==> src/rtl/tick_generator.sv <==
// Timebase for the digital clock: seconds, half-second, blink and display-refresh strobes.
// Optional macro TICKGEN_SPEEDUP_EN enables the speed_sel_i time-scaling for setting/test.
module tick_generator #(
    parameter int unsigned CLK_HZ     = 100_000_000,
    parameter int unsigned REFRESH_HZ = 1000
) (
    input  logic       clk,
    input  logic       rst_i,
    input  logic       en_i,
    input  logic       clr_i,
    input  logic [1:0] speed_sel_i,
    output logic       tick_1hz_o,
    output logic       tick_2hz_o,
    output logic       blink_o,
    output logic       tick_refresh_o
);

    localparam int unsigned SEC_W   = $clog2(CLK_HZ);
    localparam int unsigned REF_DIV = CLK_HZ / REFRESH_HZ;
    localparam int unsigned REF_W   = $clog2(REF_DIV);

    localparam logic [31:0] TERM_0   = 32'(CLK_HZ - 1);
    localparam logic [31:0] HALF_0   = 32'((TERM_0 + 32'd1) / 32'd2 - 32'd1);
    localparam logic [31:0] REF_LAST = 32'(REF_DIV - 1);

    logic [SEC_W-1:0] sec_cnt_q, sec_cnt_d;
    logic [REF_W-1:0] ref_cnt_q, ref_cnt_d;
    logic             tick_1hz_d, tick_2hz_d, blink_d, tick_ref_d;
    logic [31:0]      term_c, half_c;

`ifdef TICKGEN_SPEEDUP_EN
    localparam logic [31:0] TERM_1 = 32'(CLK_HZ / 10 - 1);
    localparam logic [31:0] TERM_2 = 32'(CLK_HZ / 100 - 1);
    localparam logic [31:0] TERM_3 = 32'(CLK_HZ / 1000 - 1);
    localparam logic [31:0] HALF_1 = 32'((TERM_1 + 32'd1) / 32'd2 - 32'd1);
    localparam logic [31:0] HALF_2 = 32'((TERM_2 + 32'd1) / 32'd2 - 32'd1);
    localparam logic [31:0] HALF_3 = 32'((TERM_3 + 32'd1) / 32'd2 - 32'd1);

    logic [1:0] spd_q, spd_d;

    // Terminal and half counts for the currently active speed
    always_comb begin
        term_c = TERM_0;
        half_c = HALF_0;
        case (spd_q)
            2'd1: begin term_c = TERM_1; half_c = HALF_1; end
            2'd2: begin term_c = TERM_2; half_c = HALF_2; end
            2'd3: begin term_c = TERM_3; half_c = HALF_3; end
            default: ;
        endcase
    end
`else
    logic [1:0] unused_speed_sel;

    assign unused_speed_sel = speed_sel_i;
    assign term_c           = TERM_0;
    assign half_c           = HALF_0;
`endif

    // Seconds channel: clear beats speed change, which beats counting
    always_comb begin
        sec_cnt_d  = sec_cnt_q;
        tick_1hz_d = 1'b0;
        tick_2hz_d = 1'b0;
        blink_d    = blink_o;
`ifdef TICKGEN_SPEEDUP_EN
        spd_d      = spd_q;
`endif
        if (clr_i) begin
            sec_cnt_d = '0;
            blink_d   = 1'b1;
        end
`ifdef TICKGEN_SPEEDUP_EN
        else if (speed_sel_i != spd_q) begin
            spd_d     = speed_sel_i;
            sec_cnt_d = '0;
            blink_d   = 1'b1;
        end
`endif
        else if (en_i) begin
            if (32'(sec_cnt_q) == term_c) begin
                sec_cnt_d  = '0;
                tick_1hz_d = 1'b1;
                tick_2hz_d = 1'b1;
                blink_d    = 1'b1;
            end else begin
                sec_cnt_d = sec_cnt_q + SEC_W'(1);
                if (32'(sec_cnt_q) == half_c) begin
                    tick_2hz_d = 1'b1;
                    blink_d    = 1'b0;
                end
            end
        end
    end

    // Refresh channel free-runs independently of enable, clear and speed
    always_comb begin
        tick_ref_d = (32'(ref_cnt_q) == REF_LAST);
        ref_cnt_d  = tick_ref_d ? '0 : ref_cnt_q + REF_W'(1);
    end

    always_ff @(posedge clk or posedge rst_i) begin
        if (rst_i) begin
            sec_cnt_q      <= '0;
            ref_cnt_q      <= '0;
            tick_1hz_o     <= 1'b0;
            tick_2hz_o     <= 1'b0;
            blink_o        <= 1'b1;
            tick_refresh_o <= 1'b0;
        end else begin
            sec_cnt_q      <= sec_cnt_d;
            ref_cnt_q      <= ref_cnt_d;
            tick_1hz_o     <= tick_1hz_d;
            tick_2hz_o     <= tick_2hz_d;
            blink_o        <= blink_d;
            tick_refresh_o <= tick_ref_d;
        end
    end

`ifdef TICKGEN_SPEEDUP_EN
    always_ff @(posedge clk or posedge rst_i) begin
        if (rst_i) spd_q <= 2'd0;
        else       spd_q <= spd_d;
    end
`endif

endmodule

==> config.mk <==
export PLATFORM = asap7
export DESIGN_NAME = tick_generator
export DESIGN_NICKNAME = d
export VERILOG_FILES = /design/src/rtl/tick_generator.sv
export SDC_FILE = /design/constraint.sdc
export NUM_CORES = 1
export LEC_CHECK = 0
export BUFFER_PORTS_ARGS = -buffer_cell BUFx2_ASAP7_75t_R
export CAP_MARGIN = 30
export CORE_MARGIN = 1.2
export CORE_UTILIZATION = 30
export CORNER = BC
export DETAILED_ROUTE_END_ITERATION = 8
export GPL_ROUTABILITY_DRIVEN = 0
export HOLD_SLACK_MARGIN = 5.0
export MAX_ROUTING_LAYER = M5
export PLACE_DENSITY = 0.46
export SLEW_MARGIN = 20
export SYNTH_ARGS = -nofsm -noshare
export SYNTH_HDL_FRONTEND = slang
export SYNTH_SLANG_ARGS = --single-unit
export TNS_END_PERCENT = 5
==> constraint.sdc <==
# times in ps, capacitances in fF
create_clock -name clk -period 370 [get_ports clk]
set_input_delay 37 -clock clk [delete_from_list [all_inputs] [get_ports clk]]
set_output_delay 37 -clock clk [all_outputs]
set_load 1 [all_outputs]
### After elaboration in Yosys (flattened, before gate mapping)

Index checks and enable logic that the tools add are counted.

| word-level totals | value |
|---|---|
| bits in registers | 48 |
| word-level logic and storage cells | 29 |

| operators by class | value |
|---|---|
| $add $sub $neg | 2 |
| equality and inequality tests | 3 |
| multiplexer cells | 15 |
| reductions and logical operators | 3 |

Operator list:

| cell | number |
|---|---|
| $mux W27 | 3 |
| $add A27 B1 Y27 const B | 1 |
| $eq A27 B26 Y1 const B | 1 |
| $eq A27 B27 Y1 const B | 1 |
| $add A17 B1 Y17 const B | 1 |
| $eq A17 B17 Y1 const B | 1 |
| $mux W17 | 1 |
| $mux W1 | 11 |
| $reduce_bool A3 Y1 | 1 |
| $reduce_and A2 Y1 | 1 |
| $reduce_bool A2 Y1 | 1 |

### Logic depth before layout (Yosys ltp)

Gate-level depths: netlist (run 1).

| logic depth | value |
|---|---|
| depth after elaboration | 5 |
| depth in mapped cells | 6 |

### Worst setup path after synthesis (run 1)

OpenSTA, ideal clock, no wires.

| timing path | value |
|---|---|
| path type | register to register |
| start point | reg sec_cnt_q[1] |
| end point | reg sec_cnt_q[14] |
| data arrival time | 212.6 ps |
| slack | 142.7 ps |
| cell stages (with the launch flop) | 7 |
| path buffers | 1 |
| cells stage by stage | DFFASRHQNx1 > OR5x1 > BUFx3 > OR4x2 > OR3x4 > XOR2x2 > AND2x2 |

| between the ends | value |
|---|---|
| word-level cells in the longest chain between the ends | 4 |
| elaborated cells on any way between the ends | 5 |
| those cells by class | add/sub: 1; eq/ne: 1; mux: 3 |

Ends and longest elaborated chain:

| what | line | source |
|---|---|---|
| from (decl) | 26 | `logic [SEC_W-1:0] sec_cnt_q, sec_cnt_d;` |
| from (signal assigned) | 111 | `sec_cnt_q <= sec_cnt_d;` |
| $add A27 B1 Y27 or $eq A27 B27 Y1 (tied branches) | 87, 81 |  |
| $mux W27 (*) | 81 | `if (32'(sec_cnt_q) == term_c) begin` |
| $mux W27 (*) | 80 | `else if (en_i) begin` |
| $mux W27 (*) | 69 | `if (clr_i) begin` |

Mark *: on every way between the ends. The rest lies on a longest branch, timed or not. The select of a mux whose other input is x is not followed.
A chain may end at the register's enable or synchronous reset.

### Final worst setup path (run 1)

Ends and elaborated chain as after synthesis.

==> run_results.csv, run 1 <==
group,metric,value,unit
detailed_routing,wl_m4,34,um
floorplan,io_pins,10,
detailed_routing,drc,0,
timing,fin_tns_setup,0,ps
final_layout,nFillCells,606,
timing,skew,3.20,ps
placement,dp_hpwl,484,um
detailed_routing,first_iter_violations,66,
final_layout,drive_gt1_share,26.3,%
detailed_routing,dr_total_vias,2346,
final_layout,area_growth,14.5,%
clock_network,cts_tree,"built",
timing,setup_viol,0,
final_layout,nets,302,
floorplan,die_h,13.6,um
synthesis,ys_warn_count,1,
timing,drv_slew,0,
timing,fmax,4070,MHz
detailed_routing,wl_per_cell,1.77,um
timing,layout_min_cycle_time,246,ps
clock_network,clock-root-buffer,"BUFx4",
pwr,vdd_ir_drop_max,2.53,mV
worst_setup_path,end_kind,"flop",
clock_network,cts-buffers-inserted,5,
clock_network,clkSinkCount,48,
worst_setup_path,cp.arrival,277,ps
timing,maxSlewHeadroom,62.1,%
detailed_routing,wl,666,um
pwr,p_leak,19.2,nW
synthesis,yosysUniqueCellTypes,28,
pwr,clkPwrFrac,47.4,%
floorplan,fp.dieW,13.6,um
synthesis,netlist.area_leader.share,48.7,%
timing,rsz0062_at_grt,"false",
final_layout,antennaDiodeCount,0,
global_route,grtUsageTotal,6.11,%
global_route,grt_pass1_vias,2154,
worst_setup_path,worst_setup_path_start_kind,"flop",
clock_network,clk_pin_slew,21,ps
synthesis,syn-cell-area,37.4,um2
run,drv_cap,0,
global_route,grt-ovfl-total,0,
worst_setup_path,crit_required,401,ps
clock_network,htreeDepth,2,
placement,portBuffers,7,
detailed_routing,dr_wl_m3,318,um
pwr,p_sw,0.0000825,W
timing,worst_pin_slew,121,ps
clock_network,insertion_delay,44,ps
synthesis,ys_seq_elements,48,
placement,dp_slack,129,ps
floorplan,die_area,184,um2
timing,post-route-period-util,66.5,%
worst_setup_path,worstPathMaxFanout,7,
pwr,powerDensity,5750,nW/um2
synthesis,yosys-top-cells-area,"DFFASRHQNx1 49%, XOR2x2 7.7%, AND2x2 5.1%, OR3x1 4.7%, OR4x1 4.4%",
synthesis,avgSynthCellArea,0.156,um2
floorplan,core,120,um2
pwr,p_sw_share,33.5,%
global_route,grt_max_degree,20,
synthesis,synthCells,240,
floorplan,core.rowCount,40,
timing,setup_slack,124,ps
hold_path,hold_path.class,"primary input to flop",
detailed_routing,ant_nets,0,
detailed_routing,first_pass_iters,3,
synthesis,yosys.area.top_type,"DFFASRHQNx1",
run_status,outcome,"finished clean",
clock_network,hold_buffers,0,
pwr,combPwrFrac,6.7,%
timing,whs,9.57,ps
clock_network,cts_max_path_buffers,2,
pwr,p_int,0.000163,W
clock_network,ctsResizeCount,0,
synthesis,seq_area_frac_synth,48.7,%
worst_setup_path,crit_type,"flop to flop",
floorplan,start_util,31.3,%
clock_network,cts_setup_buffers,0,
global_route,grt_pass1_wl,1100,um
pwr,p_seq_share,45.9,%
detailed_routing,via_per_inst,6.22,
timing,hold_violations,0,
detailed_routing,wl_m2,301,um
worst max-delay path, cell delays in order (launching register included):
cell         delay (ps)
DFFASRHQNx1          57
OR5x1                53
OR4x2                47
OR3x4                36
XOR2x2               24
AND2x2               14
final timing paths:
path,depth (start not counted),slack [ps],to,start
setup / recovery,5,124,sec_cnt_q[14],sec_cnt_q[1]
hold / removal,2,10,sec_cnt_q[1],clr_i
setup reg to reg,5,124,sec_cnt_q[14],sec_cnt_q[1]
hold reg to reg,0,40,ref_cnt_q[0],ref_cnt_q[0]
max in group asynchronous,3,285,sec_cnt_q[23],rst_i
min in group asynchronous,2,19,tick_refresh_o,rst_i
logic make-up after synthesis:
family	after synthesis	synth area share, %
AOI/OAI and AO/OA	17	5.23
and+or+nand+nor	118	30.7
xor gates and xnor gates	26	11.2
DFF	48	48.7
other	1	0.117
buffers and inverters	30	4.10
power by group through the flow:
stage / clock (W) / combinational (W) / sequential, W
2_1_floorplan: 0 / 0.0000134 / 0.000117
3_3_place_gp: 0 / 0.0000168 / 0.000117
3_5_place_dp: 0 / 0.0000167 / 0.000117
4_1_cts: 0.000121 / 0.0000167 / 0.000113
5_1_grt: 0.000126 / 0.0000181 / 0.000113
6_report: 0.000117 / 0.0000166 / 0.000113
through the flow:
step                      utilization, %  instance area [um2]  power (W)  cells
after floorplan                        -                 39.4   0.000130    287
after global placement              35.1                 41.9   0.000133    369
after detailed placement            35.1                 41.9   0.000133    369
after CTS                           35.8                 42.8   0.000250    377
after global routing                35.8                 42.8   0.000257    377
final                               35.8                 42.8   0.000246    377
cells in the final DEF (no fill, tap or decap), types with 3 or more instances in the layout:
cell type,n
DFFASRHQNx1,48
XOR2x2,18
NOR3x1,4
OR4x1,16
OR2x2,4
NOR2x1,8
AND3x1,13
AND4x1,6
AND2x2,22
BUFx2,7
OR4x2,5
NAND2x1,7
OAI21x1,9
BUFx4,5
OR5x1,9
INVx1,23
AND5x1,3
XNOR2x2,7
TIEHIx1,48
OR3x1,20
final cells by class:
type	instances	area, um2	area share (%)
flip-flops and latches	48	18.2	42.5
multi-input cells	161	17.6	41.2
well taps	80	2.33	5.45
tie cells	48	2.10	4.91
inverters	23	1.01	2.35
clock buffers	6	0.685	1.60
repair buffers	9	0.685	1.60
clock inverters	2	0.175	0.409
registers in the layout, summed over array words and instances (netlist names):
register / cells
sec_cnt_q: 27
tick_2hz_o: 1
ref_cnt_q: 17
tick_refresh_o: 1
tick_1hz_o: 1
blink_o: 1
synth_stat cells, drive strengths merged:
cell / instances
AND2: 22
AND3: 13
AND4: 6
AND5: 3
AO21: 2
AO221: 1
AO32: 1
BUF: 7
DFFASRHQN: 48
INV: 23
NAND2: 7
NOR2: 8
NOR3: 4
OA21: 2
OA211: 1
OA33: 1
OAI21: 9
OR2: 4
OR3: 21
OR4: 21
OR5: 9
TIEHI: 1
XNOR2: 8
XOR2: 18
metal layers:
metal / vias to the layer above / track usage, % / share of wire [%]
M1: 904 / - / -
M2: 1350 / 11.6 / 45
M3: 83 / 8.93 / 48
M4: 9 / 1.31 / 5.1
M5: 0 / 1.12 / 1.7
M6: 0 / - / 0
M7: - / - / 0
(Power assumes the default switching activity.)
==> run 2, diff against run 1 <==
- clock period: 370 -> 230 ps (I/O delays scaled with it)
==> run 2 against run 1 <==
Net effect: via count grew 4.4%; count of clock-buffer cells in the layout decreased by 1; sequential share of layout area shrank 2.2 points; fmax up 9.0%; sequential power rose by 60%; die area is the same.
==> run_results.csv, run 2 (same netlist as run 1, synthesis figures left out) <==
group,metric,value,unit
run_status,outcome,"finished clean",
timing,hold_violations,0,
pwr,powerDensity,8230,nW/um2
pwr,vdd_ir_drop_max,4.40,mV
placement,portBuffers,7,
clock_network,clock-root-buffer,"BUFx4",
clock_network,cts_max_path_buffers,2,
detailed_routing,ant_nets,0,
floorplan,fp.dieW,13.6,um
global_route,grt_pass1_vias,2244,
worst_setup_path,crit_start,"sec_cnt_q[3]",
floorplan,core.rowCount,40,
final_layout,largest_register_ffs,27,
final_layout,drive_gt1_share,32.9,%
worst_setup_path,crit_path_end,"sec_cnt_q[14]",
worst_setup_path,crit_required,261,ps
worst_setup_path,worst_setup_path_start_kind,"flop",
detailed_routing,wl_per_cell,1.66,um
timing,fmax,4430,MHz
worst_setup_path,worstPathMaxFanout,7,
clock_network,clkSinkCount,48,
clock_network,htreeDepth,2,
floorplan,io_pins,10,
final_layout,reg.largest.list,"sec_cnt_q x27, ref_cnt_q x17",
run,drv_cap,0,
detailed_routing,first_pass_iters,3,
global_route,grt_max_degree,29,
timing,rsz0062_at_grt,"false",
detailed_routing,via_per_inst,6.05,
worst_setup_path,crit_type,"flop to flop",
pwr,p_leak,22.9,nW
worst_setup_path,cp.arrival,256,ps
clock_network,cts_tree,"built",
detailed_routing,wl,671,um
global_route,grtUsageTotal,6.19,%
final_layout,fin_util,37.7,%
floorplan,core,120,um2
timing,worst_pin_slew,64.5,ps
timing,post-route-period-util,98.1,%
clock_network,clk_pin_slew,20,ps
clock_network,insertion_delay,44,ps
final_layout,nets,331,
global_route,grt_pass1_wl,1110,um
final_layout,layout_common_cells,"48 x DFFASRHQNx1, 48 x TIEHIx1, 28 x BUFx3, 23 x INVx1, 22 x AND2x2",
detailed_routing,wl_m2,308,um
timing,layout_min_cycle_time,226,ps
floorplan,start_util,31.3,%
timing,skew,2.88,ps
final_layout,area_growth,20.6,%
worst_setup_path,r2r-start,"sec_cnt_q[3]",
worst_setup_path,reg2reg_slack,4,ps
clock_network,cts_setup_buffers,0,
detailed_routing,drc,0,
final_layout,nFillCells,609,
worst_setup_path,ff2ff_path_depth,5,
detailed_routing,dr_total_vias,2449,
timing,setup_viol,0,
placement,dp_hpwl,505,um
detailed_routing,first_iter_violations,71,
clock_network,cts-buffers-inserted,5,
detailed_routing,wl_m4,26,um
global_route,grt-ovfl-total,0,
floorplan,die_area,184,um2
detailed_routing,dr_wl_m3,324,um
final_layout,antennaDiodeCount,0,
worst_setup_path,r2r_end,"sec_cnt_q[14]",
worst_setup_path,end_kind,"flop",
floorplan,die_h,13.6,um
timing,fin_tns_setup,0,ps
timing,drv_slew,0,
hold_path,hold_path.class,"primary input to async pin",
final_layout,regMostFlops,"sec_cnt_q",
timing,maxSlewHeadroom,79.8,%
## run 2: cell types whose count changed in the layout (fill, tap and decap cells not counted), sizes merged
cell  previous run  this run
BUF             15        43
## run 2: area by class of cell
type                       count  area [um2]  share of cell area, %
timing repair buffer          38        3.18                   7.05
inverter                      23        1.01                   2.23
tap                           80        2.33                   5.17
clock buffer                   5       0.510                   1.13
sequential                    48        18.2                   40.3
clock inverter                 2       0.146                  0.323
tie                           48        2.10                   4.66
multi-input combinational    161        17.6                   39.1
## run 2: critical path: stages, from the launching register on
cell and delay, ps:
DFFASRHQNx1 45, OR5x2 49, OR4x2 43, OR3x4 36
XOR2x2 24, AND2x2 14
## run 2: report_power, final
| group | internal, W | switching [W] |
|---|---|---|
| Combinational | 0.00000800 | 0.0000235 |
| Sequential | 0.000180 | 0.000000631 |
| Clock | 0.0000572 | 0.000101 |
## run 2: stage by stage
| step | hold WS, ps | total power, W | cells | area, um2 | setup slack (ps) |
|---|---|---|---|---|---|
| finish | 10.6 | 0.000371 | 405 | 45.1 | 4.40 |
| global route | 9.18 | 0.000390 | 405 | 45.1 | 0.533 |
| CTS | 9.63 | 0.000379 | 405 | 45.1 | 2.91 |
| detailed placement | 45.2 | 0.000218 | 395 | 44.2 | 6.04 |
| global placement | 45.3 | 0.000217 | 395 | 44.2 | 7.06 |
| floorplan | 29.6 | 0.000209 | 287 | 39.4 | 2.69 |
## run 2: worst min-delay path by stage
stage                            start       endpoint  cells after the start
after detailed placement  ref_cnt_q[0]   ref_cnt_q[0]                      1
after CTS                        rst_i  ref_cnt_q[15]                      4
after global routing             rst_i  ref_cnt_q[11]                      4
after global placement    ref_cnt_q[0]   ref_cnt_q[0]                      1
final                            rst_i  ref_cnt_q[15]                      4
after floorplan                   en_i        blink_o                      2
## run 2: per-layer routing
layer / vias to the layer above / part of all wire, % / global-route usage [%]
M7: - / 0 / -
M6: 0 / 0 / -
M5: 0 / 1.8 / 1.39
M4: 8 / 3.9 / 1.26
M3: 64 / 48 / 9.18
M2: 1416 / 46 / 11.4
M1: 961 / - / -
## run 2: timing repair
item | CTS | global route
hold buffers | 3 | 0
setup endpoints to repair | 0 | 1
endpoints found under the hold margin | 40 | 0
gates resized for setup | 0 | 1
==> run 3, diff against run 2 <==
- ABC_AREA: default -> 1
==> run 3 against run 2 <==
Net effect: combinational power increased by 19%; die area increased by 18%; setup slack improved by 18 ps; hold slack worse by 2.2 ps.
==> run_results.csv, run 3 <==
group,metric,value,unit
run_status,outcome,"finished clean",
run,drv_cap,0,
synthesis,synthCells,338,
detailed_routing,ant_nets,0,
timing,worst_pin_slew,62.2,ps
detailed_routing,first_pass_iters,4,
placement,place_area,51.8,um2
synthesis,netlist.area_leader.share,39.8,%
synthesis,yosysUniqueCellTypes,29,
final_layout,drive_gt1_share,16.9,%
detailed_routing,first_iter_violations,25,
global_route,grt_pass1_wl,1420,um
global_route,grtUsageTotal,6.76,%
synthesis,async_flop_share,100,%
floorplan,io_pins,10,
timing,setup_slack,22.0,ps
pwr,p_total,0.000405,W
floorplan,core,149,um2
worst_setup_path,max_stage_delay,54,ps
detailed_routing,dr_total_vias,2946,
worst_setup_path,cp.arrival,240,ps
worst_setup_path,crit_type,"flop to flop",
clock_network,clkSinkCount,48,
worst_setup_path,reg2reg_slack,22,ps
synthesis,synthTopCellsByCount,"57 x NOR2x1, 52 x INVx1, 48 x DFFASRHQNx1, 37 x NAND2x1, 21 x AND3x1",
clock_network,cts_tree,"built",
final_layout,largest_register_ffs,27,
pwr,p_leak,24.1,nW
placement,dp_slack,25.5,ps
floorplan,die_area,217,um2
worst_setup_path,slowest_stage,"DFFASRHQNx1",
synthesis,ys_seq_elements,48,
worst_setup_path,ff2ff_path_depth,9,
worst_setup_path,path_cells,"NOR2x1 > NAND2x2 > NOR2x2 > INVx4 > NOR2x1 > NAND2x1 > AOI21x1 > BUFx6f > AOI21x1",
clock_network,htreeDepth,2,
synthesis,ys_warn_count,1,
final_layout,regMostFlops,"sec_cnt_q",
final_layout,layout_common_cells,"57 x NOR2x1, 52 x INVx1, 48 x DFFASRHQNx1, 48 x TIEHIx1, 37 x NAND2x1",
floorplan,die_h,14.7,um
detailed_routing,wl,846,um
synthesis,synth.most_common_cell,"NOR2x1",
clock_network,clk_pin_slew,21,ps
pwr,powerDensity,7640,nW/um2
final_layout,area_growth,15.9,%
timing,maxSlewHeadroom,80.6,%
detailed_routing,via_per_inst,5.85,
worst_setup_path,crit_start,"sec_cnt_q[2]",
global_route,grt_max_degree,27,
timing,fin_tns_setup,0,ps
synthesis,synthFlopType,"DFFASRHQNx1",
timing,rsz0062_at_grt,"false",
floorplan,fp.dieW,14.7,um
timing,skew,3.20,ps
synthesis,yosys-top-cells-area,"DFFASRHQNx1 40%, NOR2x1 11%, NAND2x1 7.1%, NAND3x1 5.6%, INVx1 5.0%",
synthesis,avgSynthCellArea,0.135,um2
final_layout,antennaDiodeCount,0,
clock_network,insertion_delay,45,ps
floorplan,core.rowCount,45,
worst_setup_path,crit_required,262,ps
synthesis,syn-cell-area,45.7,um2
clock_network,clock-root-buffer,"BUFx4",
worst_setup_path,r2r_end,"sec_cnt_q[20]",
synthesis,yosys.area.top_type,"DFFASRHQNx1",
global_route,grt_pass1_vias,2841,
floorplan,start_util,30.7,%
placement,portBuffers,7,
final_layout,fin_area,53.0,um2
clock_network,cts_max_path_buffers,2,
synthesis,seq_area_frac_synth,39.8,%
clock_network,cts_setup_buffers,0,
timing,layout_min_cycle_time,208,ps
hold_path,hold_path.class,"primary input to flop",
placement,dp_hpwl,675,um
timing,hold_violations,0,
worst_setup_path,crit_path_end,"sec_cnt_q[20]",
clock_network,cts-buffers-inserted,5,
timing,setup_viol,0,
final_layout,layout.cells.most_common,"NOR2x1",
timing,fmax,4810,MHz
worst_setup_path,end_kind,"flop",
timing,drv_slew,0,
worst_setup_path,r2r-start,"sec_cnt_q[2]",
global_route,grt-ovfl-total,0,
detailed_routing,wl_per_cell,1.68,um
worst_setup_path,worst_setup_path_start_kind,"flop",
final_layout,reg.largest.list,"sec_cnt_q x27, ref_cnt_q x17",
final_layout,nets,419,
pwr,vdd_ir_drop_max,2.53,mV
timing,post-route-period-util,90.4,%
detailed_routing,drc,0,
worst_setup_path,worstPathMaxFanout,6,
[run 3: cell count changes after synthesis, moves of 14 or more]
cell,delta
NOR2x1,+49
AND2x2,-14
OR3x1,-15
INVx1,+29
NAND2x1,+30
NAND3x1,+16
[run 3: final cells by class]
cell class	instances	area [um2]
Tie cell	48	2.10
Timing Repair Buffer	26	2.17
Inverter	54	2.45
Tap cell	90	2.62
Multi-Input combinational cell	230	24.6
Sequential cell	48	18.2
Fill cell	778	96.0
Clock buffer	6	0.685
Clock inverter	2	0.175
[run 3: logic make-up (layout without fill, tap and decap cells)]
family          Yosys count  in the layout  synth area share [%]
other cells               1             48                0.0957
flops                    48             48                  39.8
buf+inv                  59             88                  6.32
xor+xnor                 14             14                  4.91
simple gates            179            179                  39.6
compound gates           37             37                  9.22
[run 3: worst min-delay path by stage]
stage	startpoint	end	slack (ps)	depth (start not counted)
floorplan	clr_i	sec_cnt_q[11]	18	1
global placement	rst_i	sec_cnt_q[1]	35	2
detailed placement	rst_i	sec_cnt_q[1]	36	2
CTS	en_i	sec_cnt_q[5]	8	3
global route	en_i	sec_cnt_q[2]	8	3
finish	en_i	sec_cnt_q[2]	8	3
[run 3: routing by layer]
metal,routed length [um],vias up,track usage [%]
M1,-,1186,-
M2,403,1679,13.0
M3,386,72,9.78
M4,45,9,1.51
M5,10,0,1.02
M6,0,0,-
M7,0,-,-
[run 3: power breakdown]
part           internal, W  leakage (nW)  switching (W)
clock network    0.0000775         0.663       0.000109
logic           0.00000911          18.5      0.0000283
registers         0.000180          4.92     0.00000128
[run 3: worst max-delay path, delay by kind of cell (launching register included)]
family	cells	cell delay (ps)
simple gates	5	72
flops	1	54
compound gates	2	32
buf+inv	2	32
[run 3: what timing repair did]
action,CTS,global route
hold buffers,4,0
hold endpoints to repair,9,0
gates resized for setup,0,0
[run 3: metrics by stage]
step | cells | hold WS (ps) | utilization (%)
2_1_floorplan | 385 | 17.6 | -
3_3_place_gp | 492 | 35.1 | 34.8
3_5_place_dp | 492 | 36.1 | 34.8
4_1_cts | 504 | 8.16 | 35.6
5_1_grt | 504 | 8.36 | 35.6
6_report | 504 | 8.36 | 35.6
